$ cat src/rtl/fa_word_collector.sv
// fa_word_collector: assembles LSB-first serial sum bits into a word
// and holds it with its final carry until the consumer takes it.
module fa_word_collector #(
   parameter int WIDTH = 8
) (
   input  logic             clock,
   input  logic             reset_n,
   input  logic             start,
   input  logic             s_valid,
   input  logic             s_sum,
   input  logic             s_cout,
   input  logic             m_ready,
   output logic             m_valid,
   output logic [WIDTH-1:0] m_word,
   output logic             m_carry,
   output logic             busy,
   output logic             overrun
);

   localparam int CW = $clog2(WIDTH) + 1;

   typedef enum logic [1:0] {
      IDLE,
      COLLECT,
      HOLD
   } state_t;

   state_t           state_q, state_d;
   logic [CW-1:0]    cnt_q, cnt_d;
   logic [WIDTH-1:0] word_q, word_d;
   logic             carry_q, carry_d;
   logic             valid_q, valid_d;
   logic             busy_q, busy_d;
   logic             ovr_q, ovr_d;

   logic             last_bit;
   logic [WIDTH-1:0] bit_mask;

   assign last_bit = (cnt_q == CW'(WIDTH - 1));
   assign bit_mask = WIDTH'(1) << cnt_q;

   // Next-state, data path and registered status outputs.
   always_comb begin
      state_d = state_q;
      cnt_d   = cnt_q;
      word_d  = word_q;
      carry_d = carry_q;
      ovr_d   = ovr_q;

      unique case (state_q)
         IDLE: begin
            if (start) begin
               state_d = COLLECT;
               cnt_d   = '0;
               word_d  = '0;
               carry_d = 1'b0;
               ovr_d   = 1'b0;
            end
            // A stray bit is never stored; it only flags the error.
            if (s_valid) begin
               ovr_d = 1'b1;
            end
         end
         COLLECT: begin
            if (start) begin
               cnt_d   = '0;
               word_d  = '0;
               carry_d = 1'b0;
               if (s_valid) begin
                  word_d = WIDTH'(s_sum);
                  cnt_d  = CW'(1);
               end
            end else if (s_valid) begin
               word_d = (word_q & ~bit_mask)
                      | (s_sum ? bit_mask : '0);
               if (last_bit) begin
                  carry_d = s_cout;
                  cnt_d   = '0;
                  state_d = HOLD;
               end else begin
                  cnt_d = cnt_q + CW'(1);
               end
            end
         end
         HOLD: begin
            if (s_valid) begin
               ovr_d = 1'b1;
            end
            // start without m_ready is ignored so the word is kept.
            if (m_ready) begin
               word_d  = '0;
               carry_d = 1'b0;
               cnt_d   = '0;
               state_d = start ? COLLECT : IDLE;
            end
         end
         default: begin
            state_d = IDLE;
         end
      endcase

      valid_d = (state_d == HOLD);
      busy_d  = (state_d == COLLECT);
   end

   // State and output registers with asynchronous clear.
   always_ff @(posedge clock or negedge reset_n) begin
      if (!reset_n) begin
         state_q <= IDLE;
         cnt_q   <= '0;
         word_q  <= '0;
         carry_q <= 1'b0;
         valid_q <= 1'b0;
         busy_q  <= 1'b0;
         ovr_q   <= 1'b0;
      end else begin
         state_q <= state_d;
         cnt_q   <= cnt_d;
         word_q  <= word_d;
         carry_q <= carry_d;
         valid_q <= valid_d;
         busy_q  <= busy_d;
         ovr_q   <= ovr_d;
      end
   end

   assign m_valid = valid_q;
   assign m_word  = word_q;
   assign m_carry = carry_q;
   assign busy    = busy_q;
   assign overrun = ovr_q;

endmodule

$ cat config.mk
export PLATFORM = asap7
export DESIGN_NAME = fa_word_collector
export DESIGN_NICKNAME = d
export VERILOG_FILES = /design/src/rtl/fa_word_collector.sv
export SDC_FILE = /design/constraint.sdc
export NUM_CORES = 1
export LEC_CHECK = 0
export BUFFER_PORTS_ARGS = -buffer_cell BUFx2_ASAP7_75t_R
export CORE_MARGIN = 3
export CORE_UTILIZATION = 50
export CORNER = BC
export DETAILED_ROUTE_END_ITERATION = 7
export HOLD_SLACK_MARGIN = 3.0
export MAX_ROUTING_LAYER = M5
export PLACE_DENSITY = 0.8
export SKIP_CTS_REPAIR_TIMING = 1
export SLEW_MARGIN = 20
export SYNTH_ARGS = -nofsm -noshare
export SYNTH_HDL_FRONTEND = slang
export SYNTH_SLANG_ARGS = --single-unit
$ cat constraint.sdc
# times in ps, capacitances in fF
create_clock -name clock -period 170 [get_ports clock]
set_input_delay 34 -clock clock [delete_from_list [all_inputs] [get_ports clock]]
set_output_delay 34 -clock clock [all_outputs]
set_load 2 [all_outputs]
* Yosys cells after proc, flatten, opt, wreduce, memory -nomap -nowiden *
Cells that the tools add are included.

word-level totals
  flip-flop bits (word level) = 18
  input port bits = 7
  output and inout bits = 12

cells by class
  equal/unequal tests = 11
  bitwise operators = 3
  add/subtract/negate cells = 1
  shift-type cells = 1
  reductions and logical operators = 6
  mux-type cells = 30

operator list
  kind                                              number
  2-to-1 mux 8 bit                                  5
  one-hot mux 8 bit (3 select lines)                1
  2-to-1 mux 4 bit                                  5
  one-hot mux 4 bit (3 select lines)                1
  2-to-1 mux 1 bit                                  10
  2-to-1 mux 2 bit                                  5
  inequality test 3 bit (second input constant)     3
  AND 8 bit                                         1
  NOT 8 bit                                         1
  bitwise OR 8 bit                                  1
  left shift 1 x 4 -> 8 bit (first input constant)  1
  inequality test 2 bit (second input constant)     3
  one-hot mux 2 bit (3 select lines)                1
  AND reduction 5 bit                               1
  adder 4 x 1 -> 4 bit (second input constant)      1
  == test 2 x 1 -> 1 bit (second input constant)    2
  == test 2 bit (second input constant)             2
  == test 4 x 3 -> 1 bit (second input constant)    1
  AND reduction 4 bit                               1
  one-hot mux 1 bit (3 select lines)                1
  AND reduction 3 bit                               1
  nonzero test 3 bit                                1
  logical NOT 2 bit                                 1
  one-hot mux 1 bit (2 select lines)                1
  nonzero test 2 bit                                1

* Longest topological paths before layout *
Gate-level depths: netlist (run 1).

  depth in word-level cells = 7
  gate-level depth with buffers = 6
  gate-level depth less buffers = 5

* Worst setup path before layout (run 1) *
OpenSTA, ideal clock, no wires.

  path type = reg2reg
  start point = register, netlist name busy
  end point = register word_q[1], in the netlist m_word[1]
  period minus slack after synthesis = 170.1 ps
  data arrival time = 155.3 ps
  cell stages (with the launch flop) = 7
  path slack = -0.1 ps
  path through = DFFASRHQNx1 > BUFx6f > INVx8 > AO21x2 > AO21x1 > AND5x1 > OA211x2

RTL lines
  element               RTL line  RTL
  end signal, assigned  119       word_q <= word_d;
  end, declared         30        logic [WIDTH-1:0] word_q, word_d;

==> impl_results.md, run 1 <==
* Register area at just over 6 um^2
* Worst Setup End Kind: flop
* Layout filler cell count at 144
* Leak at 10.1 nW
* PwrDens at approximately 31000 mW/mm^2
* CTS Root Cell: BUFx2
* # diodes at 0
* Global Route Usage Sum at 3.94%
* Run status: completed
* RSZ-0062 raised after global routing: true
* Final Slew Violations at 0
* Area grow syn2layout at 29.0%
* Footprint of the multi-input gates at ~6.5 um^2
* Period utilization at a little under 100%
* Via count at approximately 1100
* Hold WS at 4.02 ps
* DR WL M4 at ~35 um
* Flop-to-flop setup slack at 2 ps
* Critical Path, Cell by Cell: BUFx6f, INVx8, AO21x2, AO21x2, AND5x1, OA211x2
* DRT M2 WL at around 110 um
* Clock skew at 2.79 ps
* Dpl hpwl at 251 um
* CP Class: reg -> reg
* RePlAce Congestion at approximately 0.51
* Core Box Area at ~26 um^2
* Largest net degree at the start of global routing at 17
* HP Class: in -> async
* Die X at 11.3 um
* Ys async rst share at 100%
* Vert. Die Dim at around 11 um
* Max Cap Violations at 0
* Clock Sink Count at 16
* Slew @ Worst Pin at 51.4 ps
* DR WL M3 at between 150 and 200 um
* Worst slew margin at 83.9%
* Clock slew at reported path FFs at 22 ps
* Maximum VDD drop at between 10 and 15 mV
* First-pass GRT wire length at approximately 500 um
* Sequential Power Share at ~28%
* Finish-stage setup viols at 0
* DIE AREA at around 130 um^2
* Cell count after synthesis at approximately 110
* R2R Path Start: busy
* Fin. Hold Viols at 0
* TritonCTS buffer count at 3
* DRC violations left at 0
* FP Rows at 18
* Insertion delay to the later sink of the worst-skew pair at 32 ps
* Combinational share of power at a little under three fifths
* Htree depth at 1
* Number of synthesized register bits at 16
* Syn Area/Cell at ~0.13 um^2
* Switching power total at between 200 and 250 uW
* Synthesis warning total at 1
* WL/cell at roughly 1.7 um
* Initial Util at between 50 and 60%
* Crit path top cell by count: AO21x2
* Worst Setup SP: busy
* Congestion Overflow GR at 0
* Net Sw Frac at approximately two fifths
* Internal Power at about 350 uW
* Buf+Inv Stages, Crit Path at 2
* IO Pins at 19
* Worst-case clock buffer depth at 2
* Post-Route WL at 315 um
* Worst path required time at 191 ps
* DRT Pass-1 Iters at 3
* Synth cell types at 29
* Clock power share at 16.9%
* Fmax at 5940 MHz
* Worst stage delay on the critical path at 45 ps
* Cell family contributing the most delay on the critical path: compound AO/OA/AOI/OAI gates
* Vias in the first global route at between 1000 and 1500
* Share of cells above drive strength 1 at approximately two fifths
* CTS tree: built
* Routed Antenna Nets at 0
* Post-layout min period at 168 ps
* Worst Path Arrival at 189 ps
* Vias per std cell at 6.06
* Pwr Total at 571 uW
* Final nets at 159
* Crit Path Max Fanout at 6
* # port buffers at 18
* Main synth FF type: DFFASRHQNx1
* DRT iter0 DRCs at 48
* Mapped Area at 14.2 um^2
* Crit start category: flop
* Sequential share of the synthesized area at between 40 and 50%
* Slowest stage cell, crit path: DFFASRHQNx1
-- synth_stat cells, types with 2 or more instances --
cell type    instances  area [um^2]
AOI21x1              2        0.233
OA21x2               3        0.306
AND5x1               2        0.233
NAND2x1              4        0.350
OA211x2              9         1.05
OR3x1                4        0.350
OR2x2                2        0.175
NOR2x1               5        0.437
BUFx6f               2        0.292
AO21x1               9        0.787
BUFx2                3        0.219
OR5x1                2        0.233
AND4x1               2        0.204
AND3x1               5        0.437
INVx1               18        0.787
DFFASRHQNx1         16         6.07
AO32x1               2        0.233
AND2x2               5        0.437
-- final cells by class --
class                           instances  share of cell area (%)
Timing Repair Buffer                   32                    14.2
Multi-Input combinational cell         63                    35.6
Clock buffer                            4                    2.15
Sequential cell                        16                    33.1
Inverter                               20                    5.41
Tie cell                               16                    3.82
Tap cell                               36                    5.73
-- flip-flops by register name, indices dropped and copies added, names as in the netlist --
signal   cells
busy         1
cnt_q        4
m_carry      1
m_word       8
overrun      1
state_q      1
-- per-stage QoR --
step                      area [um^2]  instances  setup TNS [ps]  util [%]  worst slack (ps)
final                            18.3        187               0      71.2              1.63
after CTS                        18.1        184           -1.91      70.2             -1.91
after floorplan                  14.9        121               0         -              2.40
after detailed placement         17.7        180               0      68.7             0.475
after global placement           17.7        180               0      68.7              3.08
after global routing             18.3        187           -6.18      71.2             -3.29
-- logic make-up (layout without fill, tap and decap cells) --
family | after synthesis | after routing | synth area share (%)
flops | 16 | 16 | 42.7
buf+inv | 26 | 56 | 11.2
xor+xnor | 1 | 1 | 1.13
other cells | 1 | 16 | 0.308
compound gates | 29 | 29 | 22.4
simple gates | 33 | 33 | 22.3
-- path summary, 6_finish.rpt --
check,endpoint,cells after the start
worst max-delay path,m_word[1],6
worst min-delay path,m_word[6],1
worst max register to register,m_word[1],6
worst min register to register,overrun,1
max in group asynchronous,busy,1
min in group clock,m_carry,2
-- metal layers --
metal  track usage [%]  vias to the layer above  part of all wire [%]
M4                1.65                       11                    11
M7                   -                        -                     0
M2                6.08                      617                    34
M5                1.22                        0                   5.1
M3                5.82                       66                    49
M6                   -                        0                     0
M1                   -                      439                     -
-- cell usage in the layout, fill, tap and decap left out, drive strengths merged --
cell       Yosys  final
AND2           5      5
AND3           6      6
AND4           2      2
AND5           2      2
AO21          10     10
AO32           2      2
AOI21          2      2
AOI22          1      1
BUF            6     36
DFFASRHQN     16     16
INV           20     20
NAND2          4      4
NOR2           5      5
OA21           3      3
OA211          9      9
OA222          1      1
OAI22          1      1
OR2            2      2
OR3            4      4
OR4            1      1
OR5            2      2
TIEHI          1     16
XNOR2          1      1
-- power groups by stage --
stage          Clock, mW  Sequential, mW  Combinational [mW]
2_1_floorplan          0           0.159               0.235
3_3_place_gp           0           0.163               0.292
3_5_place_dp           0           0.164               0.298
4_1_cts           0.0968           0.161               0.298
5_1_grt            0.100           0.162               0.329
6_report          0.0964           0.160               0.315
Note: power is estimated with default switching activity, not from simulation.
==> run 2: changes to the inputs <==
Settings changed: PLACE_DENSITY 0.8 to 0.76.
==> impl_results.md, run 2 (same netlist as run 1, synthesis figures left out) <==
* Placed cell count at between 150 and 200
* Worst-case clock buffer depth at 2
* Clock Sink Count at 16
* Insertion delay to the later sink of the worst-skew pair at roughly 32 ps
* Critical Path, Cell by Cell: BUFx6f, INVx8, AO21x2, AO21x2, AND5x1, OA211x2
* Slowest stage cell, crit path: DFFASRHQNx1
* HP Class: in -> async
* Net Sw Frac at about 40%
* Worst Setup SP: busy
* Setup TNS Final at -0.243 ps
* Violated checks: negative setup slack
* FF-to-FF End: m_word[1]
* Crit start category: flop
* # port buffers at 18
* First-pass GRT wire length at between 400 and 500 um
* Leak at roughly 10 nW
* Die X at approximately 11 um
* Worst stage delay on the critical path at approximately 45 ps
* Clock slew at reported path FFs at a little under 20 ps
* Stages on worst setup path at 6
* Post-layout min period at between 150 and 200 ps
* Dpl hpwl at 252 um
* Fin area at about 18 um^2
* Worst Setup End Kind: flop
* Fin. Hold Viols at 0
* Core Box Area at 25.7 um^2
* Sequential Power Share at 29.5%
* DRT Pass-1 Iters at 3
* CP Class: reg -> reg
* Via count at approximately 1100
* Vias per std cell at roughly 5.9
* Crit path top cell by count: AO21x2
* Crit Path Max Fanout at 6
* Internal Power at 328 uW
* DRT M2 WL at 106 um
* Max Cap Violations at 0
* Finish-stage setup viols at 1
* Final Slew Violations at 0
* IO Pins at 19
* Max FFs per register at 8
* R2R Path Start: busy
* # diodes at 0
* Final nets at between 150 and 200
* Largest net degree at the start of global routing at 17
* RePlAce Congestion at a little over 0.5
* Clock power share at between 10% and 20%
* Vias in the first global route at roughly 1000
* Pwr Total at between 500 and 600 uW
* CTS tree: built
* Buf+Inv Stages, Crit Path at 2
* TritonCTS buffer count at 3
* Worst slew margin at ~84%
* Htree depth at 1
* Clock skew at between 2 and 2.5 ps
* DRT iter0 DRCs at 35
* DR WL M4 at roughly 42 um
* Worst Path Arrival at around 190 ps
* Fmax at 5870 MHz
* Post-Route WL at 308 um
* Global Route Usage Sum at about 3.9%
* Congestion Overflow GR at 0
* CTS Root Cell: BUFx2
* Final Worst Setup Slack at -0.243 ps
* Combinational share of power at about three fifths
* DRC violations left at 0
* Period utilization at 100%
* Initial Util at between 50% and 60%
* Flop-to-flop setup slack at -0.2 ps
* Slew @ Worst Pin at 52.1 ps
* Routed Antenna Nets at 0
* PwrDens at about 30000 mW/mm^2
* Switching power total at around 220 uW
* Worst path required time at between 150 and 200 ps
* R2R cell count at 6
* DR WL M3 at 141 um
* DIE AREA at between 100 and 150 um^2
* Critical path endpoint: m_word[1]
* Vert. Die Dim at 11.3 um
* Most common cell after layout, fill and taps aside: BUFx2
* Maximum VDD drop at 9.22 mV
* Placed inst area at between 15 and 20 um^2
* Most frequent cells in the layout: BUFx2, INVx1, DFFASRHQNx1, TIEHIx1, BUFx3
* RSZ-0062 raised after global routing: true
* Area grow syn2layout at 27.7%
* Share of cells above drive strength 1 at around two fifths
* Cell family contributing the most delay on the critical path: compound AO/OA/AOI/OAI gates
* Cell Count, Final, Fillers Out at 186
* Run status: finished with violations
* WL/cell at 1.66 um
* FP Rows at 18
-- run 2: layer usage --
| metal | global-route usage [%] | part of all wire (%) | vias to the layer above |
|---|---|---|---|
| M7 | - | 0 | - |
| M6 | - | 0 | 0 |
| M5 | 1.31 | 5.8 | 0 |
| M4 | 1.68 | 14 | 14 |
| M3 | 5.65 | 46 | 65 |
| M2 | 5.87 | 34 | 584 |
| M1 | - | - | 438 |
-- run 2: worst min path at each step --
stage,end,cells past startpoint,slack (ps)
2_1_floorplan,busy,0,17
3_3_place_gp,overrun,1,40
3_5_place_dp,m_word[5],1,40
4_1_cts,m_word[5],1,6
5_1_grt,m_word[6],1,4
6_report,m_word[5],1,5
-- run 2: per-stage QoR --
stage	hold slack, ps	utilization, %	setup slack (ps)
final	4.68	70.5	-0.243
after global routing	3.88	70.5	-2.72
after CTS	5.66	69.5	-1.85
after detailed placement	40.2	68.7	1.21
after global placement	39.6	68.7	3.08
after floorplan	17.1	-	2.40
-- run 2: final cells by class --
cell class,count,area [um^2]
Tie cell,16,0.700
Timing Repair Buffer,32,2.60
Sequential cell,16,6.07
Multi-Input combinational cell,63,6.52
Fill cell,149,7.58
Inverter,20,0.991
Tap cell,36,1.05
Clock buffer,3,0.219
-- run 2: power by group through the flow --
stage	combinational (mW)	sequential [mW]	clock [mW]
finish	0.316	0.160	0.0665
floorplan	0.235	0.159	0
global route	0.330	0.162	0.0731
detailed placement	0.297	0.164	0
global placement	0.292	0.163	0
CTS	0.297	0.160	0.0670
==> run 3: changes to the inputs <==
Settings changed: ABC_AREA set to 1, CORE_UTILIZATION 50 to 51, PLACE_DENSITY 0.76 to 0.77.
==> impl_results.md, run 3 <==
* Most frequent cells after synthesis: INVx1, NAND2x1, AOI21x1, DFFASRHQNx1
* Run status: completed
* Most frequent cells in the layout: INVx1, BUFx2, NAND2x1
* FP Rows at 19
* HP Class: in -> async
* Largest family of logic cells by synthesized area: simple AND/OR/NAND/NOR gates
* Fmax at around 6000 MHz
* Sequential share of the synthesized area at between 30 and 40%
* # port buffers at 18
* Post-synth top area cell: DFFASRHQNx1
* RSZ-0062 raised after global routing: false
* Syn Area/Cell at roughly 0.13 um^2
* IO Pins at 19
* DR WL M3 at ~140 um
* DRT M2 WL at 118 um
* DIE AREA at around 130 um^2
* Clock Sink Count at 16
* Crit Path Max Fanout at 7
* Adder-cell share of the synthesized area at 0%
* Layout filler cell count at approximately 150
* Post-layout min period at between 150 and 200 ps
* Worst Setup End Kind: flop
* DRT iter0 DRCs at 4
* Period utilization at 95.1%
* Max Cap Violations at 0
* CP Class: reg -> reg
* Routed Antenna Nets at 0
* # diodes at 0
* DRC violations left at 0
* Insertion delay to the later sink of the worst-skew pair at 32 ps
* Synthesis warning total at 1
* PwrDens at 26400 mW/mm^2
* Congestion Overflow GR at 0
* Area grow syn2layout at 22.8%
* Mapped Area at approximately 16 um^2
* Worst-case clock buffer depth at 2
* RePlAce Congestion at between 0.5 and 0.6
* Clock slew at reported path FFs at roughly 20 ps
* Main synth FF type: DFFASRHQNx1
* Maximum VDD drop at 11.3 mV
* Vias per std cell at roughly 5.5
* CTS tree: built
* Max FFs per register at 8
* First-pass GRT wire length at about 510 um
* Slew @ Worst Pin at just over 60 ps
* Dpl hpwl at about 260 um
* Initial Util at 56.2%
* Fin. Hold Viols at 0
* Register area at around 6 um^2
* Footprint of the multi-input gates at approximately 8.3 um^2
* Vias in the first global route at 1086
* Vert. Die Dim at 11.6 um
* Worst Path Arrival at 183 ps
* Largest net degree at the start of global routing at 17
* Finish-stage setup viols at 0
* Die X at between 10 and 15 um
* Share of cells above drive strength 1 at between 20 and 25%
* Core Box Area at roughly 29 um^2
* Top cell type's share of synthesized area at 37.8%
* Final nets at between 150 and 200
* WL/cell at 1.53 um
* Ys async rst share at 100%
* Global Route Usage Sum at between 3 and 4%
* Compound-Gate Fraction of Synth Area at between 20% and 30%
* DRT Pass-1 Iters at 3
* Via count at ~1100
* Pwr Total at 520 uW
* Cell count after synthesis at 122
* CTS Root Cell: BUFx2
* Clock skew at 2.39 ps
* Post-Route WL at approximately 300 um
* Synth cell types at 23
* Worst slew margin at 80.8%
* Crit start category: flop
* Final Slew Violations at 0
* Number of synthesized register bits at 16
* Leak at between 10 and 15 nW
* Xor/xnor share of the synthesized area at 0%
* Area contributors post-synth: DFFASRHQNx1, AOI21x1, NAND2x1, OAI21x1, INVx1
* Simple-gate share of the synthesized area at 27.5%
* Worst path required time at 191 ps
* TritonCTS buffer count at 3
* Setup TNS Final at 0 ps
* DR WL M4 at between 20 and 25 um
* Htree depth at 1
* Top-count cell post-synth: INVx1
==> run 3: worst paths after layout <==
check | start | endpoint | slack, ps | cells past startpoint
setup / recovery | busy | m_word[3] | 8 | 6
hold / removal | reset_n | m_word[7] | 5 | 1
setup reg to reg | busy | m_word[3] | 8 | 6
hold reg to reg | m_word[3] | m_word[3] | 40 | 1
max in group asynchronous | reset_n | m_word[6] | 153 | 1
min in group clock | s_cout | m_carry | 15 | 3
==> run 3: cell families (layout without fill, tap and decap cells) <==
| family | after synthesis | after routing |
|---|---|---|
| compound gates | 36 | 36 |
| buf+inv | 27 | 52 |
| flops | 16 | 16 |
| other cells | 1 | 16 |
| simple gates | 42 | 42 |
==> run 3: area by class of cell <==
type,count,area share (%)
Clock buffer,3,1.11
Sequential cell,16,30.8
Tie cell,16,3.55
Timing Repair Buffer,25,10.7
Multi-Input combinational cell,78,42.3
Tap cell,38,5.63
Inverter,24,6.00
==> run 3: worst max-delay path: stages (launching register included) <==
cell and delay, ps:
DFFASRHQNx1 59, INVx4 12, NAND2x2 13, INVx1 9, OAI21x1 30, AOI21x1 15
AOI21x1 11
==> run 3: metrics by stage <==
step                      cells  hold slack [ps]  utilization, %  instance area, um^2  setup WS (ps)
after floorplan             137             17.1               -                 16.7           2.46
after CTS                   199             5.64            68.5                 19.6           1.81
after detailed placement    196             39.9            67.8                 19.3           10.2
after global routing        200             3.94            69.0                 19.7           2.27
after global placement      196             39.5            67.8                 19.3           13.6
final                       200             4.59            69.0                 19.7           8.27
==> run 3: layer usage <==
layer  up-vias  part of all wire, %  global-route usage, %
M1         448                    -                      -
M2         593                   39                   5.75
M3          45                   47                   5.51
M4          16                  7.9                   1.29
M5           0                  5.6                   1.18
M6           0                    0                      -
M7           -                    0                      -
==> run 3: power breakdown <==
| group | internal [mW] | switching, mW |
|---|---|---|
| sequential | 0.146 | 0.0318 |
| combinational | 0.110 | 0.165 |
| clock | 0.0241 | 0.0428 |
